==> config.mk <==
export PLATFORM = ihp-sg13g2
export DESIGN_NAME = expr_result_misr
export DESIGN_NICKNAME = d
export VERILOG_FILES = /design/src/rtl/expr_result_misr.sv
export SDC_FILE = /design/constraint.sdc
export NUM_CORES = 1
export LEC_CHECK = 0
export ABC_CLOCK_PERIOD_IN_PS = 5100
export BUFFER_PORTS_ARGS = -buffer_cell sg13g2_buf_4
export CAP_MARGIN = 25
export CORE_MARGIN = 18
export CORE_UTILIZATION = 40
export DETAILED_ROUTE_END_ITERATION = 6
export PLACE_DENSITY = 0.73
export SETUP_SLACK_MARGIN = 0.05
export SLEW_MARGIN = 25
export SYNTH_ARGS = -nofsm -noshare
export SYNTH_HDL_FRONTEND = slang
export SYNTH_SLANG_ARGS = --single-unit
==> constraint.sdc <==
create_clock -name clk -period 5.1 [get_ports clk]
set_clock_uncertainty 0.1 [all_clocks]
set_input_delay 0.765 -clock clk [delete_from_list [all_inputs] [get_ports clk]]
set_output_delay 0.765 -clock clk [all_outputs]
set_load 0.02 [all_outputs]
==> src/rtl/expr_result_misr.sv <==
// expr_result_misr
// Compacts the 90-bit expression result bus into a 32-bit MISR signature.
// A run is armed by start with a vector count; each accepted vector is folded
// to 32 bits and shifted into the MISR. After the last vector the block sits
// in DONE and reports whether the signature equals the golden value.
//
// Ports:
//   clk, rst_n       clock (rising edge), async active-low reset
//   start, abort     run control (abort has priority)
//   num_vec          vectors per run, latched on start
//   in_valid/in_ready/in_y   vector input handshake
//   golden           expected signature (combinational into match)
//   sig, count       current signature and vectors accepted this run
//   done, match      DONE level, and DONE with sig == golden
//   overrun          sticky: in_valid seen while not accepting
//
// state | meaning
// ------+------------------------------------------------------------
// IDLE  | waiting for start; sig/count hold last values
// RUN   | accepting vectors until num_vec have been folded in
// DONE  | run complete; sig/count hold, start re-arms
module expr_result_misr #(
    parameter logic [31:0] SEED = 32'h0000_0000,
    parameter logic [31:0] POLY = 32'h0040_0007,
    parameter int          CW   = 16
) (
    input  logic          clk,
    input  logic          rst_n,
    input  logic          start,
    input  logic          abort,
    input  logic [CW-1:0] num_vec,
    input  logic          in_valid,
    output logic          in_ready,
    input  logic [89:0]   in_y,
    input  logic [31:0]   golden,
    output logic [31:0]   sig,
    output logic [CW-1:0] count,
    output logic          done,
    output logic          match,
    output logic          overrun
);

    typedef enum logic [1:0] {
        ST_IDLE = 2'd0,
        ST_RUN  = 2'd1,
        ST_DONE = 2'd2
    } state_t;

    state_t        state_q, state_d;
    logic [31:0]   sig_q, sig_d;
    logic [CW-1:0] count_q, count_d;
    logic [CW-1:0] num_vec_q, num_vec_d;
    logic          overrun_q, overrun_d;

    logic [31:0]   fold_w;
    logic [31:0]   misr_w;
    logic [CW-1:0] count_inc;

    assign fold_w    = in_y[31:0] ^ in_y[63:32] ^ {6'b0, in_y[89:64]};
    assign misr_w    = {sig_q[30:0], 1'b0} ^ (sig_q[31] ? POLY : 32'h0) ^ fold_w;
    assign count_inc = count_q + {{(CW-1){1'b0}}, 1'b1};

    always_comb begin
        state_d   = state_q;
        sig_d     = sig_q;
        count_d   = count_q;
        num_vec_d = num_vec_q;
        overrun_d = overrun_q;

        if (state_q != ST_RUN && in_valid) begin
            overrun_d = 1'b1;
        end

        if (abort) begin
            state_d = ST_IDLE;
        end else begin
            unique case (state_q)
                ST_RUN: begin
                    if (in_valid) begin
                        sig_d   = misr_w;
                        count_d = count_inc;
                        if (count_inc == num_vec_q) begin
                            state_d = ST_DONE;
                        end
                    end
                end
                default: begin
                    // An accepted start clears overrun even if in_valid is
                    // also high this cycle.
                    if (start) begin
                        num_vec_d = num_vec;
                        sig_d     = SEED;
                        count_d   = '0;
                        overrun_d = 1'b0;
                        state_d   = (num_vec == '0) ? ST_DONE : ST_RUN;
                    end
                end
            endcase
        end
    end

    always_ff @(posedge clk or negedge rst_n) begin
        if (!rst_n) begin
            state_q   <= ST_IDLE;
            sig_q     <= SEED;
            count_q   <= '0;
            num_vec_q <= '0;
            overrun_q <= 1'b0;
        end else begin
            state_q   <= state_d;
            sig_q     <= sig_d;
            count_q   <= count_d;
            num_vec_q <= num_vec_d;
            overrun_q <= overrun_d;
        end
    end

    assign in_ready = (state_q == ST_RUN);
    assign done     = (state_q == ST_DONE);
    assign match    = done && (sig_q == golden);
    assign sig      = sig_q;
    assign count    = count_q;
    assign overrun  = overrun_q;

endmodule

==> metrics.csv, run 1 <==
metric;value;unit
worstMarginPinSlew;311.5;ps
n_antenna_cell;0;
ir_drop;0.002946;V
taps;0;
postRouteWirelength;21320;um
pre_cts_slack;2396;ps
place_hpwl;18090;um
synth_area_leaders;dfrbpq_1 (41%), xnor2_1 (22%), o21ai_1 (6.6%);
htree_levels;4;
power.switching;405.5;uW
clock_latency;290;ps
worstHoldPathCells;2;
reg2reg_depth;12;
rsz0062_at_grt;no;
placed_area;10800;um^2
grt_use_metal4;0;%
ios;195;
status;finished with violations;
min_path_type;reg -> reg;
die_w;177.9;um
numCtsBuffers;17;
drive_above_1_share;30.69;%
busiest_layer;Metal2;
clockRootBuffer;buf_8;
wl_per_cell;30.16;um
routed_via_density;5.679;
switching_share;21.50;%
slew_headroom;87.58;%
cts_buffer_depth;2;
combPwrFrac;19.0;%
antenna_left;0;
grt_max_degree;17;
yosysSeqAreaShare;40.74;%
cap_violations;0;
io_buffer_count;194;
period_needed;2659;ps
drc;0;
setup_violations;0;
regArea;3282;um^2
internal-power;1480;uW
synth_top_area_share;40.74;%
fillers;1049;
critPathRequiredTime;4240;ps
overflow;0;
clock_sinks;67;
endpoint_kind;primary output;
dieArea;31650;um^2
drv_fanout;1;
setup.worst_path.start_class;input port;
syn_inst;478;
setup_slack;2441;ps
setup_tns;0;ps
seq_power_share;45.3;%
slew_violations;0;
finalHoldViolCount;0;
grt_pass1_vias;4342;
grt_pass1_wl;32440;um
power_density;162.3;nW/um^2
leakage;0.6107;uW
antenna_found_initial;0;
cts_resized;0;
start_util;40.68;%
die_h;177.9;um
fmax;376.0;MHz
syn_to_final_growth;44.23;%
criticalPathCategory;in -> out;
yosysTopAreaCell;dfrbpq_1;
coreArea;19800;um^2
avgSynthCellArea;16.85;um^2
postCtsSetupRepairBufs;0;
via_count;4015;
crit_arrival;1790;ps
critPathMaxFanout;1;
yosys_warnings;1;
min_period_over_period;52.14;%
clkPwrFrac;35.7;%
globalplace.congestion;0.5375;
dr.pass1.iters;4;
nets;839;
tritoncts;done;
grtUsagemetal2;25.74;%
cts_hold_buffers;0;
synth.distinct_cells;33;
clk_pin_slew;30;ps
track_usage;9.262;%
synth_fp_nets;621;
multi_input_area;4387;um^2
synth_seq_cells;67;
violations;max-fanout violations;
instances_no_fill;707;
grt_use_metal3;12.80;%
drt_iter0_drc;167;
stdcell_area;11620;um^2
dp.cells;677;
syn_area;8056;um^2
rows;37;
## worst paths after layout
check                                to        from  slack, ps
min                             overrun     overrun        200
max reg2reg                      sig[7]  state_q[1]       2790
min in group asynchronous  num_vec_q[4]       rst_n        570
max                               match  golden[31]       2440
max in group asynchronous        sig[5]       rst_n       3360
min reg2reg                     overrun     overrun        200
## through the flow
step / power, uW / hold WS (ps) / utilization, %
2_1_floorplan: 1044 / 186.8 / -
3_3_place_gp: 1211 / 178.2 / 54.53
3_5_place_dp: 1220 / 186.8 / 54.53
4_1_cts: 1896 / 196.2 / 58.67
5_1_grt: 1959 / 222.3 / 58.67
6_report: 1886 / 202.9 / 58.67
## per-layer routing
layer	vias up	routed length, um
Metal5	-	0
Metal1	2115	-
Metal3	71	8286
Metal2	1829	12380
Metal4	0	653
## worst max-delay path, cell delays in order
cell and delay [ps]:
buf_4 70, xnor2_1 80, nand4_1 200, nor4_1 170
nand4_1 150, nor4_1 200, buf_4 160
## flip-flops by register name, indices dropped and copies added (netlist names)
name	flops
overrun	1
sig	32
state_q	2
num_vec_q	16
count	16
## Yosys cell counts, drive strengths merged
cell type,number
and2,1
and3,3
or2,1
nand2b,3
and4,1
a22oi,1
a21o,9
mux4,1
o21ai,59
or3,2
nand4,17
xnor2,120
nand3b,3
a21oi,7
xor2,23
buf,30
dfrbpq,67
inv,11
nor4,11
nor3,14
nor2,15
mux2,18
nand3,14
nand2,42
nor2b,4
or4,1
## cell families after synthesis
logic type | after synthesis | synth area share (%)
AO/OA/AOI/OAI | 76 | 8.986
XOR/XNOR | 143 | 25.77
AND/OR/NAND/NOR | 132 | 15.18
buffers and inverters | 41 | 4.797
flip-flops | 67 | 40.74
multiplexers | 19 | 4.527
## placed cells by master, fill, tap and decap left out, drive strengths merged
cell    instances
nor4           11
inv            24
nor2           15
nand4          17
nor3           14
dfrbpq         67
xnor2         120
a22oi           1
nand2          42
xor2           23
and3            3
a21o            9
nor2b           4
nand2b          3
buf           246
or3             2
or4             1
nand3          14
a21oi           7
o21ai          59
nand3b          3
and2            1
and4            1
or2             1
mux4            1
mux2           18
## power by group through the flow
stage	Clock (uW)	Combinational [uW]	Sequential, uW
6_report	673	358	855
2_1_floorplan	0	182	862
3_5_place_dp	0	358	862
3_3_place_gp	0	352	859
5_1_grt	704	391	864
4_1_cts	679	360	856
## cell type report
class | count | area share (%)
multi-input cells | 370 | 37.76
flip-flops and latches | 67 | 28.25
repair buffers | 229 | 26.42
clock buffers | 17 | 6.449
clock inverters | 13 | 0.6090
inverters | 11 | 0.5153
Note: power is estimated with default switching activity, not from simulation.
==> run 2: changes to the inputs <==
Settings changed: ABC_CLOCK_PERIOD_IN_PS 5100 to 2600.
Clock period 5.1 ns to 2.6 ns, I/O delays scaled along.
==> metrics.csv, run 2 (synthesis results as in run 1) <==
metric;value;unit;change
min_period_over_period;80.47;%;
clock_latency;290;ps;about the same
drt_iter0_drc;242;;+45%
routed_via_density;5.715;;+0.63%
io_buffer_count;194;;unchanged
cts_buffer_depth;2;;unchanged
reg2reg_depth;7;;-5
globalplace.congestion;0.5392;;+0.32%
overflow;0;;unchanged
timing.rr.end;state_q[1];;
setup_tns;0;ps;unchanged
regArea;3282;um^2;unchanged
syn_to_final_growth;44.32;%;about the same
worstHoldPathCells;3;;+1
clk_pin_slew;30;ps;about the same
largest_register_ffs;32;;unchanged
n_antenna_cell;0;;unchanged
numCtsBuffers;17;;unchanged
critPathRequiredTime;2110;ps;-2130 ps
min_path_type;in -> reg;;
slowest_delay;290;ps;+90 ps
hold_path_end;num_vec_q[12];;
status;finished with violations;;
slew_headroom;80.02;%;-7.6 points
wl_per_cell;30.06;um;-0.34%
wl_metal4;529;um;-19%
period_needed;2092;ps;
grt_max_degree;17;;unchanged
antenna_found_initial;0;;unchanged
critPathMaxFanout;7;;+6
dieArea;31650;um^2;unchanged
wl_metal3;8427;um;+1.7%
worstMarginPinSlew;501.0;ps;+189.5 ps
final_cell_mix;buf_4 (194), xnor2_1 (120), dfrbpq_1 (67);;
drc;0;;unchanged
taps;0;;unchanged
grt_pass1_vias;4311;;-0.71%
setup_violations;0;;unchanged
finish.utilization;58.71;%;about the same
criticalPathCategory;reg -> out;;
rsz0062_at_grt;no;;
finalHoldViolCount;0;;unchanged
die_w;177.9;um;unchanged
ios;195;;unchanged
reg2reg_slack;600;ps;-2190 ps
postCtsSetupRepairBufs;0;;unchanged
cap_violations;0;;unchanged
rows;37;;unchanged
antenna_left;0;;unchanged
cp_cell_sequence;xnor2_1 > nand4_1 > nor4_1 > nand4_1 > nor4_1 > buf_4;;
drive_above_1_share;30.65;%;-0.043 points
grt_pass1_wl;32050;um;-1.2%
endpoint_kind;primary output;;
start_util;40.68;%;unchanged
htree_levels;4;;unchanged
cp_top_family;simple AND/OR/NAND/NOR gates;;
cts_hold_buffers;0;;unchanged
final_common_cell;buf_4;;
leakage;0.6136;uW;+0.47%
crit_arrival;1600;ps;-190 ps
coreArea;19800;um^2;unchanged
place_hpwl;18060;um;-0.13%
clock_sinks;67;;unchanged
fmax;478.0;MHz;
p_total;3704;uW;+96%
track_usage;9.215;%;-0.047 points
multi_input_area;4387;um^2;unchanged
postRouteWirelength;21280;um;-0.20%
cp.buffers_inverters;1;;-1
slowest_stage;dfrbpq_1;;
cts_resized;0;;unchanged
timing.rr.start;count[2];;
die_h;177.9;um;unchanged
nets;840;;+0.12%
setup.worst_path.start_class;flip-flop;;
worstHoldStart;num_vec[12];;
violations;max-fanout violations;;
drv_fanout;1;;unchanged
metal2Wirelength;12320;um;-0.48%
clockRootBuffer;buf_8;;
power_density;318.6;nW/um^2;+96%
dr.pass1.iters;4;;unchanged
tritoncts;done;;
via_count;4046;;+0.77%
fillers;1032;;-1.6%
ir_drop;0.004410;V;+50%
slew_violations;0;;unchanged
## run 2: cell types whose count changed in the layout (fill, tap and decap cells not counted)
cell / delta
buf_1: +1
## run 2: worst max path at each step
stage | start | to | slack (ps) | depth (start not counted)
3_5_place_dp | golden[13] | match | 680 | 7
4_1_cts | sig[31] | match | 470 | 6
2_1_floorplan | golden[18] | match | 880 | 5
3_3_place_gp | golden[12] | match | 620 | 7
6_report | sig[31] | match | 510 | 6
5_1_grt | sig[31] | match | 360 | 6
## run 2: cell type report
| type | instances | share of cell area (%) |
|---|---|---|
| multi-input combinational | 370 | 37.73 |
| timing repair buffer | 230 | 26.47 |
| sequential | 67 | 28.23 |
| inverter | 11 | 0.5150 |
| clock inverter | 13 | 0.6086 |
| clock buffer | 17 | 6.445 |
## run 2: through the flow
stage                     instances  setup WS (ps)  area, um^2  hold slack [ps]
after floorplan                 478          877.1        8056            186.8
after global placement          678          619.4       10810            177.1
after detailed placement        678          676.0       10810            183.9
after CTS                       708          469.9       11630            151.5
after global routing            708          356.5       11630            145.2
final                           708          507.9       11630            160.3
## run 2: power breakdown
| part | internal (uW) | switching (uW) |
|---|---|---|
| clock | 934 | 387 |
| sequential | 1570 | 106 |
| combinational | 400 | 307 |
## run 2: routing by layer
| metal | part of all wire, % | vias to the layer above | global-route usage [%] |
|---|---|---|---|
| Metal1 | - | 2113 | - |
| Metal2 | 58 | 1839 | 24.97 |
| Metal3 | 40 | 94 | 13.23 |
| Metal4 | 2.5 | 0 | 0 |
| Metal5 | 0 | - | 0 |
## run 2: worst min-delay path: cells and delay by family
family / cells / cell delay, ps
buffers and inverters: 1 / 60
AO/OA/AOI/OAI: 1 / 40
AND/OR/NAND/NOR: 1 / 30
==> run 3: changes to the inputs <==
Settings changed: ABC_CLOCK_PERIOD_IN_PS 2600 to 2150.
Clock period 2.6 ns to 2.15 ns, I/O delays scaled along.
==> metrics.csv, run 3 (synthesis results as in run 1) <==
metric;value;unit;change
slowest_delay;250;ps;-40 ps
setup_violations;0;;unchanged
min_path_type;in -> reg;;
pre_cts_slack;348.0;ps;-328.0 ps
period_needed;1963;ps;
overflow;0;;unchanged
leakage;0.6138;uW;about the same
power_density;384.8;nW/um^2;+21%
largest_register_ffs;32;;unchanged
postRouteWirelength;21380;um;+0.47%
place_hpwl;18220;um;+0.86%
io_buffer_count;194;;unchanged
clock_latency;300;ps;about the same
final_common_cell;buf_4;;
cap_violations;0;;unchanged
path_depth;6;;unchanged
taps;0;;unchanged
numCtsBuffers;17;;unchanged
drv_fanout;1;;unchanged
setup.worst_path.start_class;flip-flop;;
routed_via_density;5.566;;-2.6%
cts_hold_buffers;0;;unchanged
worstHoldPathCells;3;;unchanged
start_util;40.68;%;unchanged
wl_per_cell;30.12;um;+0.19%
crit_arrival;1540;ps;-60 ps
drive_above_1_share;30.56;%;-0.086 points
dieArea;31650;um^2;unchanged
regArea;3282;um^2;unchanged
ios;195;;unchanged
cp.buffers_inverters;1;;unchanged
slew_headroom;87.23;%;+7.2 points
reg2reg_depth;7;;unchanged
rsz0062_at_grt;no;;
setup_slack;186.7;ps;-321.2 ps
finalHoldViolCount;0;;unchanged
cts_resized;0;;unchanged
tritoncts;done;;
drt_iter0_drc;191;;-21%
grt_max_degree;17;;unchanged
critPathRequiredTime;1730;ps;-380 ps
track_usage;9.190;%;-0.025 points
endpoint_kind;primary output;;
grt_pass1_wl;31800;um;-0.79%
slew_violations;0;;unchanged
worstMarginPinSlew;320.2;ps;-180.8 ps
clockRootBuffer;buf_8;;
clock_sinks;67;;unchanged
slowest_stage;dfrbpq_1;;
dr.pass1.iters;4;;unchanged
cp_cell_sequence;xnor2_1 > nand4_1 > nor4_1 > nand4_1 > nor4_1 > buf_4;;
drc;0;;unchanged
setup_tns;0;ps;unchanged
rows;37;;unchanged
die_h;177.9;um;unchanged
ir_drop;0.01419;V;+220%
multi_input_area;4387;um^2;unchanged
placed_area;10820;um^2;+0.13%
htree_levels;4;;unchanged
violations;max-fanout violations;;
n_antenna_cell;0;;unchanged
clk_pin_slew;30;ps;about the same
status;finished with violations;;
syn_to_final_growth;44.50;%;
fillers;1029;;-0.29%
globalplace.congestion;0.5408;;+0.30%
final_cell_mix;buf_4 (194), xnor2_1 (120), dfrbpq_1 (67);;
fmax;509.4;MHz;
coreArea;19800;um^2;unchanged
nets;842;;+0.24%
die_w;177.9;um;unchanged
postCtsSetupRepairBufs;0;;unchanged
antenna_found_initial;0;;unchanged
min_period_over_period;91.32;%;
reg2reg_slack;380;ps;-220 ps
cp_top_family;simple AND/OR/NAND/NOR gates;;
via_count;3952;;-2.3%
cts_buffer_depth;2;;unchanged
critPathMaxFanout;4;;-3
stdcell_area;11640;um^2;+0.12%
antenna_left;0;;unchanged
grt_pass1_vias;4178;;-3.1%
criticalPathCategory;reg -> out;;
## run 3: cell count changes in the layout (fill, tap and decap cells not counted)
cell and delta:
buf_1 +2
## run 3: worst paths after layout
| path | startpoint | to |
|---|---|---|
| worst max register to register | count[5] | state_q[1] |
| worst min register to register | overrun | overrun |
| worst max-delay path | sig[24] | match |
| min in group asynchronous | rst_n | count[6] |
| worst min-delay path | num_vec[12] | num_vec_q[12] |
| max in group asynchronous | rst_n | num_vec_q[0] |
## run 3: routing by layer
layer	up-vias	GRT usage, %	routed length (um)
Metal1	2120	-	-
Metal2	1787	25.25	12670
Metal3	45	12.92	8487
Metal4	0	0	228
Metal5	-	0	0
## run 3: report_power, final
part / total [uW] / internal (uW) / switching (uW)
combinational: 859 / 484 / 374
sequential: 2020 / 1900 / 127
clock: 1600 / 1130 / 466
## run 3: stage by stage
step           instances  total power (uW)  util, %  hold slack [ps]
2_1_floorplan        478              2477        -            186.8
3_3_place_gp         680              2878    54.64            176.4
3_5_place_dp         680              2899    54.64            178.0
4_1_cts              710              4503    58.78            77.09
5_1_grt              710              4640    58.78            78.65
6_report             710              4480    58.78            92.62
## run 3: worst min-delay path, cell delays in order
cell and delay, ps:
buf_4 60, nand2_1 30, o21ai_1 40
## run 3: area by class of cell
class | count | area share [%]
timing repair buffer | 232 | 26.56
multi-input combinational | 370 | 37.69
inverter | 11 | 0.5143
sequential | 67 | 28.20
clock buffer | 17 | 6.437
clock inverter | 13 | 0.6079
